<file path="config.mk">
export PLATFORM = asap7
export DESIGN_NAME = imem_loader
export DESIGN_NICKNAME = d
export VERILOG_FILES = /design/src/rtl/cpu_pkg.sv /design/src/rtl/imem_loader.sv
export SDC_FILE = /design/constraint.sdc
export NUM_CORES = 1
export LEC_CHECK = 0
export ABC_AREA = 1
export BUFFER_PORTS_ARGS = -buffer_cell BUFx2_ASAP7_75t_R
export CORE_ASPECT_RATIO = 1.2
export CORE_UTILIZATION = 45
export CORNER = TC
export CTS_CLUSTER_SIZE = 16
export DETAILED_ROUTE_END_ITERATION = 10
export PLACE_DENSITY = 0.67
export SYNTH_ARGS = -nofsm -noshare
export SYNTH_HDL_FRONTEND = slang
export SYNTH_SLANG_ARGS = --single-unit
</file>
<file path="constraint.sdc">
# times in ps, capacitances in fF
create_clock -name clk -period 579 [get_ports clk]
set_input_delay 144.75 -clock clk [delete_from_list [all_inputs] [get_ports clk]]
set_output_delay 144.75 -clock clk [all_outputs]
set_load 10 [all_outputs]
</file>
<file path="src/rtl/cpu_pkg.sv">
// Shared loader types: FSM state encoding and stream header length.
// The CSUM state exists only when IMEM_LOADER_CHECKSUM_EN is defined.
package cpu_pkg;

  localparam int unsigned HDR_BYTES = 2;

  typedef enum logic [2:0] {
    CNT_HI,
    CNT_LO,
    DATA,
    WRITE,
    DONE,
`ifdef IMEM_LOADER_CHECKSUM_EN
    ERR,
    CSUM
`else
    ERR
`endif
  } state_t;

endpackage

</file>
<file path="src/rtl/imem_loader.sv">
// Byte-stream boot loader: reads a 16-bit word count, then big-endian words, into instruction memory.
// Optional IMEM_LOADER_CHECKSUM_EN appends a trailing XOR checksum byte.
module imem_loader
  import cpu_pkg::*;
#(
  parameter int unsigned MAX_WORDS = 128,
  parameter logic [31:0] BASE_ADDR = 32'h0000_0000
) (
  input  logic        clk,
  input  logic        reset,
  input  logic        byte_valid,
  input  logic [7:0]  byte_data,
  output logic        byte_ready,
  output logic        mem_we,
  output logic [31:0] mem_addr,
  output logic [31:0] mem_wdata,
  output logic        cpu_hold,
  output logic        load_done,
  output logic        load_err
);

  localparam int unsigned CNT_W = 8 * HDR_BYTES;
  localparam logic [CNT_W:0] MAX_N = (CNT_W + 1)'(MAX_WORDS);

  state_t             r_state;
  logic               r_byte_ready;
  logic               r_we;
  logic [31:0]        r_addr;
  logic [31:0]        r_wdata;
  logic               r_cpu_hold;
  logic               r_done;
  logic               r_err;
  logic [CNT_W-1:0]   r_cnt;
  logic [CNT_W-1:0]   r_idx;
  logic [1:0]         r_lane;
`ifdef IMEM_LOADER_CHECKSUM_EN
  logic [7:0]         r_csum;
`endif

  logic               w_acc;
  logic [CNT_W-1:0]   w_n;
  logic               w_more;

  assign w_acc  = byte_valid & r_byte_ready;
  assign w_n    = {r_cnt[CNT_W-1:8], byte_data};
  assign w_more = ({1'b0, r_idx} + (CNT_W + 1)'(1)) < {1'b0, r_cnt};

  // Outputs are registered alongside the state, so each branch sets them for the state it enters.
  always_ff @(posedge clk or negedge reset) begin
    if (!reset) begin
      r_state      <= CNT_HI;
      r_byte_ready <= 1'b1;
      r_we         <= 1'b0;
      r_addr       <= BASE_ADDR;
      r_wdata      <= '0;
      r_cpu_hold   <= 1'b1;
      r_done       <= 1'b0;
      r_err        <= 1'b0;
      r_cnt        <= '0;
      r_idx        <= '0;
      r_lane       <= '0;
`ifdef IMEM_LOADER_CHECKSUM_EN
      r_csum       <= '0;
`endif
    end else begin
      r_we <= 1'b0;
      case (r_state)
        CNT_HI: begin
          if (w_acc) begin
            r_cnt[CNT_W-1:8] <= byte_data;
            r_state          <= CNT_LO;
          end
        end
        CNT_LO: begin
          if (w_acc) begin
            r_cnt[7:0] <= byte_data;
            if (w_n == '0) begin
`ifdef IMEM_LOADER_CHECKSUM_EN
              r_state      <= CSUM;
`else
              r_state      <= DONE;
              r_byte_ready <= 1'b0;
              r_cpu_hold   <= 1'b0;
              r_done       <= 1'b1;
`endif
            end else if ({1'b0, w_n} > MAX_N) begin
              r_state      <= ERR;
              r_byte_ready <= 1'b0;
              r_err        <= 1'b1;
            end else begin
              r_state <= DATA;
            end
          end
        end
        DATA: begin
          if (w_acc) begin
            r_wdata <= {r_wdata[23:0], byte_data};
            r_lane  <= r_lane + 2'd1;
`ifdef IMEM_LOADER_CHECKSUM_EN
            r_csum  <= r_csum ^ byte_data;
`endif
            if (r_lane == 2'd3) begin
              r_state      <= WRITE;
              r_byte_ready <= 1'b0;
              r_we         <= 1'b1;
            end
          end
        end
        WRITE: begin
          if (w_more) begin
            r_idx        <= r_idx + CNT_W'(1);
            r_addr       <= r_addr + 32'd4;
            r_state      <= DATA;
            r_byte_ready <= 1'b1;
          end else begin
`ifdef IMEM_LOADER_CHECKSUM_EN
            r_state      <= CSUM;
            r_byte_ready <= 1'b1;
`else
            r_state      <= DONE;
            r_cpu_hold   <= 1'b0;
            r_done       <= 1'b1;
`endif
          end
        end
`ifdef IMEM_LOADER_CHECKSUM_EN
        CSUM: begin
          if (w_acc) begin
            r_byte_ready <= 1'b0;
            if (byte_data == r_csum) begin
              r_state    <= DONE;
              r_cpu_hold <= 1'b0;
              r_done     <= 1'b1;
            end else begin
              r_state    <= ERR;
              r_err      <= 1'b1;
            end
          end
        end
`endif
        default: begin
          // DONE and ERR are terminal until reset.
        end
      endcase
    end
  end

  assign byte_ready = r_byte_ready;
  assign mem_we     = r_we;
  assign mem_addr   = r_addr;
  assign mem_wdata  = r_wdata;
  assign cpu_hold   = r_cpu_hold;
  assign load_done  = r_done;
  assign load_err   = r_err;

endmodule

</file>
# == Word-level counts from Yosys, hierarchy flattened ==
# Cells that the tools add are included.
# W data, S select, Z words.
# totals
word_cells,71
inputBits,11
out_inout_bits,69
register_bits,106
# op_classes
mux,26
addsub,4
reduce_logical,13
n_eq_ne,12
order_cmp,2
n_bitwise,2
# ops
cell,n
$add A32 B3 Y32 const B,1
$mux W3,7
$add A16 B1 Y17 const B,1
$lt A17 B16 Y1,1
$add A16 B1 Y16 const B,1
$gt A16 B8 Y1 const B,1
$logic_not A16 Y1,1
$mux W1,15
$ne A2 B2 Y1 const B,7
$pmux W3 S4,1
$reduce_and A2 Y1,4
$reduce_and A4 Y1,2
$eq A3 B2 Y1 const B,2
$reduce_and A6 Y1,1
$reduce_and A5 Y1,1
$pmux W1 S2,2
$reduce_bool A4 Y1,1
$eq A3 B1 Y1 const B,1
$logic_not A3 Y1,1
$ne A3 B3 Y1 const B,1
$pmux W1 S3,1
$reduce_bool A3 Y1,1
$add A2 B1 Y2 const B,1
$eq A2 B2 Y1 const B,1
3 further kinds,3

# == Logic depth before layout (Yosys ltp) ==
# Gate-level depths: netlist (run 1).
# depth
word_depth,5
depth_mapped,16
mapped_depth_nobuf,15

# == Worst setup path after synthesis (run 1) ==
# No wires, ideal clock.
# synth_timing
path_type,flip-flop to flip-flop
from,reg r_idx[0]
to,reg r_addr[4] (netlist: mem_addr[4])
setup_slack_ps,149.3
period_less_slack_ps,429.7
setup_ps,23.3
path_buffers,1
path_stages_with_launch,16
required_time_ps,555.7
arrival_ps,406.4
cell_sequence,DFFASRHQNx1 -> NOR2x2 -> NAND2x2 -> NOR2x2 -> NAND2x2 -> OAI21x1 -> AOI21x1 -> NOR2x1 -> NAND2x2 -> NOR2x2 -> NAND2x2 -> NOR2x2 -> NOR2x2 -> BUFx12f -> NAND3x2 -> NAND2x2
# synth_between
elab_chain_cells,3
# synth_rtl
item,line,rtl
start: declaration,imem_loader.sv:34,logic [CNT_W-1:0] r_idx;
start signal: assignment,imem_loader.sv:111,r_idx <= r_idx + CNT_W'(1);
$add A16 B1 Y17,imem_loader.sv:46,"assign w_more = ({1'b0, r_idx} + (CNT_W + 1)'(1)) < {1'b0, r_cnt};"
$lt A17 B16 Y1,imem_loader.sv:46,
$reduce_and A2 Y1 (no line),n/a,
end signal: assignment,imem_loader.sv:112,r_addr <= r_addr + 32'd4;
end: declaration,imem_loader.sv:28,logic [31:0] r_addr;
# No other way between the ends.
# A chain may end at the register's enable or synchronous reset.

# == Final worst setup path (run 1) ==
# layout_timing
from,reg r_idx[0]
to,reg r_addr[16] (netlist: mem_addr[16])
# The elaborated chain is that of the path after synthesis.

==> results.sh, run 1 <==
export IMPL_synth_warnings=1
export IMPL_cts_resized=0
export IMPL_num_antenna_cells=0
export IMPL_first_global_vias=6485
export IMPL_cts_made_buffers=9
export IMPL_cts_tree="built"
export IMPL_tightest_slew_ps=243.8
export IMPL_wl_per_cell_um=1.770
export IMPL_ys_ff_latch=104
export IMPL_cp_max_fo=23
export IMPL_drive_gt1_frac=0.3074
export IMPL_fin_nets=943
export IMPL_chipWidth_um=16.43
export IMPL_tns_ps=0
export IMPL_die_area_sq_um=317.4
export IMPL_hold_viol_final=0
export IMPL_hp_class="flip-flop to flip-flop"
export IMPL_r2r_start="r_idx[0]$_DFFE_PN0P_"
export IMPL_dp_cells=1047
export IMPL_setup_violations=0
export IMPL_crit_buf_inv=2
export IMPL_rows=63
export IMPL_drv_cap=0
export IMPL_htreeDepth=3
export IMPL_initial_core_util=0.4603
export IMPL_fmax_mhz=1975
export IMPL_critPathKind="flip-flop to flip-flop"
export IMPL_cp_startpoint="r_idx[0]$_DFFE_PN0P_"
export IMPL_path_delay_family="simple AND/OR/NAND/NOR gates"
export IMPL_path_cells="NOR2x2 > NAND2x2 > NOR2x2 > NAND2x2 > NOR2x2 > INVx2 > AOI21x1 > NOR2x1 > NAND2x2 > NOR2x2 > NAND3x1 > NAND3x2 > BUFx3 > NAND2x2 > NAND2x2"
export IMPL_core_area_sq_um=244.3
export IMPL_clock_sinks=104
export IMPL_port_buffers=77
export IMPL_cts_hold_fix_buffers=0
export IMPL_postRouteAntennaNets=0
export IMPL_leakage_nw=100.2
export IMPL_cp_common_cell="NAND2x2"
export IMPL_dieHeight_um=19.32
export IMPL_rsz0062_at_grt="false"
export IMPL_ys_async_sr_fraction=1.000
export IMPL_final_fill_count=1314
export IMPL_syn_cell_area_sq_um=112.5
export IMPL_drc_errors=0
export IMPL_post_cts_setup_buffers=0
export IMPL_synth_distinct_cells=36
export IMPL_gp_congestion=0.5613
export IMPL_endpoint_kind="flip-flop"
export IMPL_crit_arrival_ps=560
export IMPL_grt_overflow=0
export IMPL_dr_total_vias=6642
export IMPL_post_route_period_util=0.8745
export IMPL_clock_skew_ps=6.307
export IMPL_ir_drop_mv=1.326
export IMPL_status="finished clean"
export IMPL_wirelength_mm=1.882
export IMPL_slowest_stage="DFFASRHQNx1"
export IMPL_clk_pin_slew_ps=37
export IMPL_cts_root_buffer="BUFx4"
export IMPL_dr_first_iter_drc_count=157
export IMPL_io_pins=80
export IMPL_grtUsageTotal=0.07486
export IMPL_avgSynthCellArea_sq_um=0.1478
export IMPL_post_dp_hpwl_mm=1.401
export IMPL_worst_path_largest_cell_delay_ps=82
export IMPL_ys_flop_type="DFFASRHQNx1"
export IMPL_cp_required_ps=632
export IMPL_grt_pass1_wl_mm=3.090
export IMPL_final_common_cell="INVx1"
export IMPL_firstDrtPassIters=4
export IMPL_most_common_layout_cells="INVx1 (130), DFFASRHQNx1 (104), TIEHIx1 (104)"
export IMPL_insertion_delay_ps=71
export IMPL_worst_slew_margin_rel=0.2381
export IMPL_grt_max_degree=66
export IMPL_period_minus_slack_ps=506.3
export IMPL_finalMaxSlewViolations=0
export IMPL_startpoint_type="flip-flop"
export IMPL_ys_seq_area_frac=0.3506
export IMPL_power_density_nw_per_um2=2172
export IMPL_hold_start="load_err$_DFFE_PN0P_"
export IMPL_syn2layout_area_growth_pct=12.11
export IMPL_synth_cells=761
export IMPL_drt_vias_per_instance=6.248
export IMPL_final_cells=1063
export IMPL_cts_buffer_depth=2
==> per-stage QoR <==
stage / setup slack (ps) / hold slack (ps) / area (sq um) / power (mW) / utilization
after floorplan: 149.3 / 53.68 / 117.0 / 0.1405 / -
after global placement: 82.19 / 55.72 / 123.4 / 0.1471 / 0.5051
after detailed placement: 73.77 / 55.76 / 123.4 / 0.1471 / 0.5051
after CTS: 72.48 / 54.08 / 126.1 / 0.2758 / 0.5160
after global routing: 51.93 / 56.70 / 126.1 / 0.2830 / 0.5160
final: 72.68 / 54.31 / 126.1 / 0.2739 / 0.5160
==> cells by family after synthesis <==
group	after synthesis	share of synthesized area
adder cells (fa/ha/maj)	2	0.002334
flip-flops	104	0.3506
buffers and inverters	165	0.08946
AND/OR/NAND/NOR	348	0.4083
XOR/XNOR	40	0.05705
AO/OA/AOI/OAI	100	0.09153
other	2	0.0007779
==> per-layer routing <==
layer | vias up | wire length (um) | GRT usage
M4 | 46 | 153 | 0.02235
M2 | 3759 | 706 | 0.1681
M6 | 0 | 0 | 0
M5 | 0 | 37 | 0.01461
M3 | 264 | 985 | 0.1586
M7 | - | 0 | 0
M1 | 2573 | - | -
==> flip-flops by register name, summed over array words and instances (netlist names) <==
register and flops:
load_err 1, r_state 3, r_lane 2, mem_addr 30, byte_ready 1, r_idx 16
r_cnt 16, mem_wdata 32, load_done 1, mem_we 1, cpu_hold 1
==> synth_stat cells, types with 2 or more instances <==
master	instances	area share
AND2x2	14	0.011
AOI21x1	23	0.024
OAI21x1	20	0.021
NAND3x1	15	0.021
OR3x1	6	0.0047
NOR3x1	10	0.014
AND5x1	2	0.0021
AND3x1	43	0.033
INVx2	3	0.0016
NOR2x2	11	0.014
AND4x1	7	0.0064
NOR3x2	2	0.0052
BUFx2	17	0.011
XOR2x2	40	0.057
DFFASRHQNx1	104	0.35
OR4x1	5	0.0045
BUFx12f	7	0.016
NOR2x1	60	0.047
AOI22x1	2	0.0026
NAND2x1	63	0.049
BUFx8	4	0.0062
MAJx2	2	0.0023
NAND3x2	41	0.11
AO21x1	51	0.040
NAND2x2	68	0.088
INVx1	130	0.051
OA21x2	2	0.0018
==> cell type report <==
cell class | count | area, sq um | area share
Tap cell | 126 | 3.674 | 0.02914
Clock inverter | 7 | 1.735 | 0.01376
Inverter | 133 | 5.861 | 0.04649
Sequential cell | 104 | 39.42 | 0.3127
Multi-Input combinational cell | 490 | 62.88 | 0.4988
Timing Repair Buffer | 88 | 6.940 | 0.05505
Tie cell | 106 | 4.636 | 0.03678
Clock buffer | 9 | 0.9185 | 0.007286
==> worst paths after layout <==
path / endpoint / slack, ps / cells after the start
max: mem_addr[16]$_DFFE_PN0P_ / 73 / 15
min: load_err$_DFFE_PN0P_ / 54 / 1
max reg2reg: mem_addr[16]$_DFFE_PN0P_ / 73 / 15
min reg2reg: load_err$_DFFE_PN0P_ / 54 / 1
max in group asynchronous: byte_ready$_DFFE_PN1P_ / 361 / 1
min in group asynchronous: r_idx[3]$_DFFE_PN0P_ / 98 / 1
==> where the power goes <==
part	internal (mW)	leakage, nW	switching [mW]
clock network	0.0403	2.49	0.0915
registers	0.128	16.2	0
logic	0.00154	81.5	0.0126
Power figures use the tool's default switching activity.
==> run 2: changes to the inputs <==
--- a/config.mk
+++ b/config.mk
@@ -5,14 +5,14 @@
 export SDC_FILE = /design/constraint.sdc
 export NUM_CORES = 1
 export LEC_CHECK = 0
-export ABC_AREA = 1
 export BUFFER_PORTS_ARGS = -buffer_cell BUFx2_ASAP7_75t_R
 export CORE_ASPECT_RATIO = 1.2
 export CORE_UTILIZATION = 45
 export CORNER = TC
 export CTS_CLUSTER_SIZE = 16
 export DETAILED_ROUTE_END_ITERATION = 10
-export PLACE_DENSITY = 0.67
+export PLACE_DENSITY = 0.68
+export SKIP_CTS_REPAIR_TIMING = 1
 export SYNTH_ARGS = -nofsm -noshare
 export SYNTH_HDL_FRONTEND = slang
 export SYNTH_SLANG_ARGS = --single-unit
==> run 2 against run 1 <==
- sequential power about the same
- final cell count fell by 22%
- clock power is 11% lower
- global-route usage up 0.80 points
- routed wire length decreased by 17%
- synthesized cell count is 28% lower
- non-clock buffer count is 1 higher
- area after synthesis decreased by 28%
- core utilization up 2.7 points
- worst setup slack worse by 54 ps
- flip-flop and latch count unchanged
- highest routed layer unchanged
==> results.sh, run 2 <==
export IMPL_synth_warnings=1
export IMPL_period_minus_slack_ps=560.4
export IMPL_wl_m4_um=158
export IMPL_cp_max_fo=21
export IMPL_finalMaxSlewViolations=0
export IMPL_cts_tree="built"
export IMPL_drc_errors=0
export IMPL_final_core_util=0.5435
export IMPL_wirelength_mm=1.570
export IMPL_dr_total_vias=5444
export IMPL_dieHeight_um=16.65
export IMPL_power_density_nw_per_um2=2722
export IMPL_design_area_sq_um=94.49
export IMPL_rsz0062_at_grt="false"
export IMPL_rows=53
export IMPL_yosys_area_top_type="DFFASRHQNx1"
export IMPL_cts_root_buffer="BUFx4"
export IMPL_top_layer_used="M5"
export IMPL_syn2layout_area_growth_pct=17.37
export IMPL_drive_gt1_frac=0.2966
export IMPL_synth_top_area_frac=0.4897
export IMPL_m3WireLength_um=810
export IMPL_core_area_sq_um=173.9
export IMPL_initial_core_util=0.4631
export IMPL_leakage_nw=77.74
export IMPL_startpoint_type="flip-flop"
export IMPL_clk_pin_slew_ps=33
export IMPL_status="finished clean"
export IMPL_critPathKind="flip-flop to flip-flop"
export IMPL_synth_area_leaders="DFFASRHQNx1 (49%), AO21x1 (6.1%), OA21x2 (5.8%), XNOR2x2 (5.0%), INVx1 (4.7%)"
export IMPL_io_pins=80
export IMPL_grtUsageTotal=0.08283
export IMPL_post_route_period_util=0.9678
export IMPL_fin_nets=731
export IMPL_synth_cells=545
export IMPL_post_dp_hpwl_mm=1.131
export IMPL_worst_slack_ps=18.62
export IMPL_firstDrtPassIters=3
export IMPL_place_ws_ps=30.00
export IMPL_syn_cell_area_sq_um=80.51
export IMPL_final_cells=831
export IMPL_cts_made_buffers=9
export IMPL_drt_vias_per_instance=6.551
export IMPL_chipWidth_um=14.21
export IMPL_synth_most_common_cell="DFFASRHQNx1"
export IMPL_power_mw=0.2573
export IMPL_ys_async_sr_fraction=1.000
export IMPL_largest_reg_flops=32
export IMPL_setup_violations=0
export IMPL_clock_sinks=104
export IMPL_most_common_layout_cells="DFFASRHQNx1 (104), TIEHIx1 (104), INVx1 (87)"
export IMPL_die_area_sq_um=236.6
export IMPL_port_buffers=77
export IMPL_hold_worst_slack_ps=56.91
export IMPL_fmax_mhz=1785
export IMPL_first_global_vias=5182
export IMPL_tightest_slew_ps=216.8
export IMPL_grt_overflow=0
export IMPL_grt_max_degree=59
export IMPL_avgSynthCellArea_sq_um=0.1477
export IMPL_hp_class="flip-flop to flip-flop"
export IMPL_clock_skew_ps=5.745
export IMPL_wl_per_cell_um=1.889
export IMPL_tns_ps=0
export IMPL_worst_slew_margin_rel=0.3226
export IMPL_num_antenna_cells=0
export IMPL_synth_distinct_cells=35
export IMPL_endpoint_kind="flip-flop"
export IMPL_cp_required_ps=633
export IMPL_synth_commonest_cells="DFFASRHQNx1 (104), INVx1 (87), AO21x1 (56)"
export IMPL_gp_congestion=0.5950
export IMPL_dp_cells=815
export IMPL_regArea_sq_um=39.42
export IMPL_cts_buffer_depth=2
export IMPL_ir_drop_mv=1.143
export IMPL_insertion_delay_ps=69
export IMPL_final_fill_count=927
export IMPL_crit_arrival_ps=614
export IMPL_placed_cell_area_sq_um=92.23
export IMPL_hold_viol_final=0
export IMPL_dr_first_iter_drc_count=210
export IMPL_htreeDepth=3
export IMPL_grt_pass1_wl_mm=2.548
export IMPL_postRouteAntennaNets=0
export IMPL_multi_input_area_sq_um=34.54
export IMPL_wirelength_m2_um=563
export IMPL_drv_cap=0
export IMPL_ys_flop_type="DFFASRHQNx1"
export IMPL_ys_seq_area_frac=0.4897
export IMPL_ys_ff_latch=104
[run 2: worst max-delay path, stage by stage (launching register included)]
cell         delay [ps]
DFFASRHQNx1          83
OR5x1                56
BUFx3                37
OR4x1                59
OR2x2                40
XNOR2x2              32
NAND2x1               8
AND4x1               17
OA21x2               22
OR5x2                58
BUFx3                36
OR5x1                55
XNOR2x2              30
[run 2: final timing paths]
| check | start | endpoint | slack (ps) | depth (start not counted) |
|---|---|---|---|---|
| setup / recovery | r_idx[2]$_DFFE_PN0P_ | mem_addr[15]$_DFFE_PN0P_ | 19 | 12 |
| hold / removal | load_err$_DFFE_PN0P_ | load_err$_DFFE_PN0P_ | 57 | 1 |
| setup reg to reg | r_idx[2]$_DFFE_PN0P_ | mem_addr[15]$_DFFE_PN0P_ | 19 | 12 |
| hold reg to reg | load_err$_DFFE_PN0P_ | load_err$_DFFE_PN0P_ | 57 | 1 |
| max in group asynchronous | reset | mem_addr[24]$_DFFE_PN0P_ | 357 | 2 |
| min in group asynchronous | reset | r_idx[11]$_DFFE_PN0P_ | 92 | 1 |
[run 2: layout make-up]
cell class              instances  area share
clock inverters                 7     0.01420
repair buffers                 89     0.07129
flip-flops and latches        104      0.4172
tie cells                     106     0.04907
inverters                      87     0.04027
multi-input cells             323      0.3655
clock buffers                   9    0.009721
well taps                     106     0.03271
[run 2: power breakdown]
part	internal [mW]	switching, mW	total [mW]
Clock	0.0367	0.0809	0.118
Combinational	0.00167	0.0130	0.0148
Sequential	0.125	0	0.125
Total	0.163	0.0939	0.257
[run 2: metal layers]
metal | up-vias | track usage
M1 | 2027 | -
M2 | 3100 | 0.1850
M3 | 275 | 0.1700
M4 | 42 | 0.02791
M5 | 0 | 0.02316
M6 | 0 | 0
M7 | - | 0
[run 2: cell families after synthesis]
kind of cell             share of synthesized area
XOR/XNOR                                   0.08964
AO/OA/AOI/OAI                               0.1755
AND/OR/NAND/NOR                             0.1623
adder cells (fa/ha/maj)                   0.001630
buffers and inverters                      0.08022
flip-flops                                  0.4897
other                                     0.001087
==> run 3: changes to the inputs <==
--- a/config.mk
+++ b/config.mk
@@ -12,6 +12,7 @@
 export CTS_CLUSTER_SIZE = 16
 export DETAILED_ROUTE_END_ITERATION = 10
 export PLACE_DENSITY = 0.68
+export SETUP_SLACK_MARGIN = 50.0
 export SKIP_CTS_REPAIR_TIMING = 1
 export SYNTH_ARGS = -nofsm -noshare
 export SYNTH_HDL_FRONTEND = slang
==> run 3 against run 2 <==
- die area unchanged
- clock power about the same
- global-route usage unchanged
- largest cell class unchanged
- via count up 2.1%
- total power about the same
- core utilization up 0.90 points
- critical path type unchanged
- count of clock-buffer cells in the layout unchanged
==> results.sh, run 3 (synthesis gave the netlist of run 2 again) <==
export IMPL_dieHeight_um=16.65
export IMPL_drt_vias_per_instance=6.566
export IMPL_crit_buf_inv=2
export IMPL_tns_ps=0
export IMPL_grt_overflow=0
export IMPL_syn2layout_area_growth_pct=19.30
export IMPL_first_global_vias=5182
export IMPL_startpoint_type="flip-flop"
export IMPL_setup_violations=0
export IMPL_chipWidth_um=14.21
export IMPL_drive_gt1_frac=0.3158
export IMPL_drv_cap=0
export IMPL_crit_arrival_ps=574
export IMPL_cp_required_ps=632
export IMPL_p_int_mw=0.1633
export IMPL_drc_errors=0
export IMPL_wirelength_mm=1.590
export IMPL_power_mw=0.2574
export IMPL_grtUsageTotal=0.08283
export IMPL_timing_rr_end="mem_addr[15]$_DFFE_PN0P_"
export IMPL_firstDrtPassIters=4
export IMPL_wl_per_cell_um=1.877
export IMPL_io_pins=80
export IMPL_tightest_slew_ps=218.6
export IMPL_post_route_period_util=0.8990
export IMPL_place_ws_ps=30.00
export IMPL_ir_drop_mv=1.149
export IMPL_r2r_cells=12
export IMPL_finalMaxSlewViolations=0
export IMPL_clock_skew_ps=5.590
export IMPL_cp_startpoint="r_idx[2]$_DFFE_PN0P_"
export IMPL_htreeDepth=3
export IMPL_seq_power_share=0.485
export IMPL_cts_made_buffers=9
export IMPL_switching_share=0.3653
export IMPL_cp_max_fo=21
export IMPL_hold_start="load_err$_DFFE_PN0P_"
export IMPL_hold_viol_final=0
export IMPL_worstHoldPathCells=1
export IMPL_path_delay_family="simple AND/OR/NAND/NOR gates"
export IMPL_clock_sinks=104
export IMPL_cts_buffer_depth=2
export IMPL_cts_root_buffer="BUFx4"
export IMPL_worst_path_largest_cell_delay_ps=70
export IMPL_grt_pass1_wl_mm=2.548
export IMPL_r2r_start="r_idx[2]$_DFFE_PN0P_"
export IMPL_min_to="load_err$_DFFE_PN0P_"
export IMPL_hp_class="flip-flop to flip-flop"
export IMPL_core_area_sq_um=173.9
export IMPL_postRouteAntennaNets=0
export IMPL_leakage_nw=81.67
export IMPL_grt_max_degree=59
export IMPL_slowest_stage="DFFASRHQNx1"
export IMPL_power_density_nw_per_um2=2679
export IMPL_endpoint_kind="flip-flop"
export IMPL_worst_slack_ps=58.50
export IMPL_period_minus_slack_ps=520.5
export IMPL_worst_slew_margin_rel=0.3169
export IMPL_rows=53
export IMPL_port_buffers=77
export IMPL_fin_nets=747
export IMPL_most_common_layout_cells="DFFASRHQNx1 (104), TIEHIx1 (104), INVx1 (87)"
export IMPL_dr_total_vias=5561
export IMPL_critPathKind="flip-flop to flip-flop"
export IMPL_die_area_sq_um=236.6
export IMPL_insertion_delay_ps=69
export IMPL_gp_congestion=0.5950
export IMPL_fmax_mhz=1921
export IMPL_final_cells=847
export IMPL_dp_cells=815
export IMPL_path_cells="OR5x1 > BUFx6f > OR4x2 > OR2x2 > XNOR2x2 > NAND2x1 > AND4x1 > OA21x2 > OR5x2 > BUFx6f > OR5x1 > XNOR2x2"
export IMPL_post_dp_hpwl_mm=1.131
export IMPL_num_antenna_cells=0
export IMPL_p_sw_mw=0.09401
export IMPL_combinationalPowerShare=0.057
export IMPL_clk_pin_slew_ps=33
export IMPL_reg2reg_setup_slack_ps=59
export IMPL_cts_tree="built"
export IMPL_dr_first_iter_drc_count=220
export IMPL_rsz0062_at_grt="false"
export IMPL_initial_core_util=0.4631
export IMPL_clockPowerShare=0.457
export IMPL_largest_reg_flops=32
export IMPL_status="finished clean"
## run 3: power groups by stage
stage / Combinational, mW / Clock [mW] / Sequential [mW]
6_report: 0.0148 / 0.118 / 0.125
4_1_cts: 0.0146 / 0.119 / 0.125
2_1_floorplan: 0.00772 / 0 / 0.130
3_5_place_dp: 0.0146 / 0 / 0.130
3_3_place_gp: 0.0145 / 0 / 0.130
5_1_grt: 0.0160 / 0.125 / 0.125
## run 3: cell type report
class,count,area (sq um)
Fill cell,924,77.81
Sequential cell,104,39.42
Multi-Input combinational cell,323,34.58
Timing Repair Buffer,105,8.252
Tie cell,106,4.636
Inverter,87,3.805
Tap cell,106,3.091
Clock inverter,7,1.341
Clock buffer,9,0.9185
## run 3: layer usage
layer  track usage  up-vias  routed length [um]
M1               -     2059                   -
M2          0.1850     3144                 558
M3          0.1700      312                 826
M4         0.02791       43                 163
M5         0.02316        3                  39
M6               0        0                   3
M7               0        -                   0
## run 3: worst max path at each step
stage                                     to  slack [ps]  cells past startpoint
finish              mem_addr[15]$_DFFE_PN0P_          59                     12
global route        mem_addr[28]$_DFFE_PN0P_          49                      9
CTS                 mem_addr[15]$_DFFE_PN0P_          22                     12
detailed placement  mem_addr[15]$_DFFE_PN0P_          30                     12
global placement    mem_addr[15]$_DFFE_PN0P_          37                     12
floorplan               r_idx[8]$_DFFE_PN0P_          74                     13
## run 3: per-stage QoR
stage | hold slack, ps | util | cell area [sq um]
floorplan | 53.80 | - | 85.06
global placement | 56.19 | 0.5305 | 92.23
detailed placement | 57.90 | 0.5305 | 92.23
CTS | 57.18 | 0.5435 | 94.49
global route | 59.11 | 0.5525 | 96.05
finish | 56.99 | 0.5525 | 96.05
## run 3: worst reg2reg max path, stage by stage, from the launching register on
cell         delay, ps
DFFASRHQNx1         70
OR5x1               56
BUFx6f              30
OR4x2               56
OR2x2               35
XNOR2x2             33
NAND2x1              8
AND4x1              17
OA21x2              22
OR5x2               60
BUFx6f              27
OR5x1               61
XNOR2x2             30
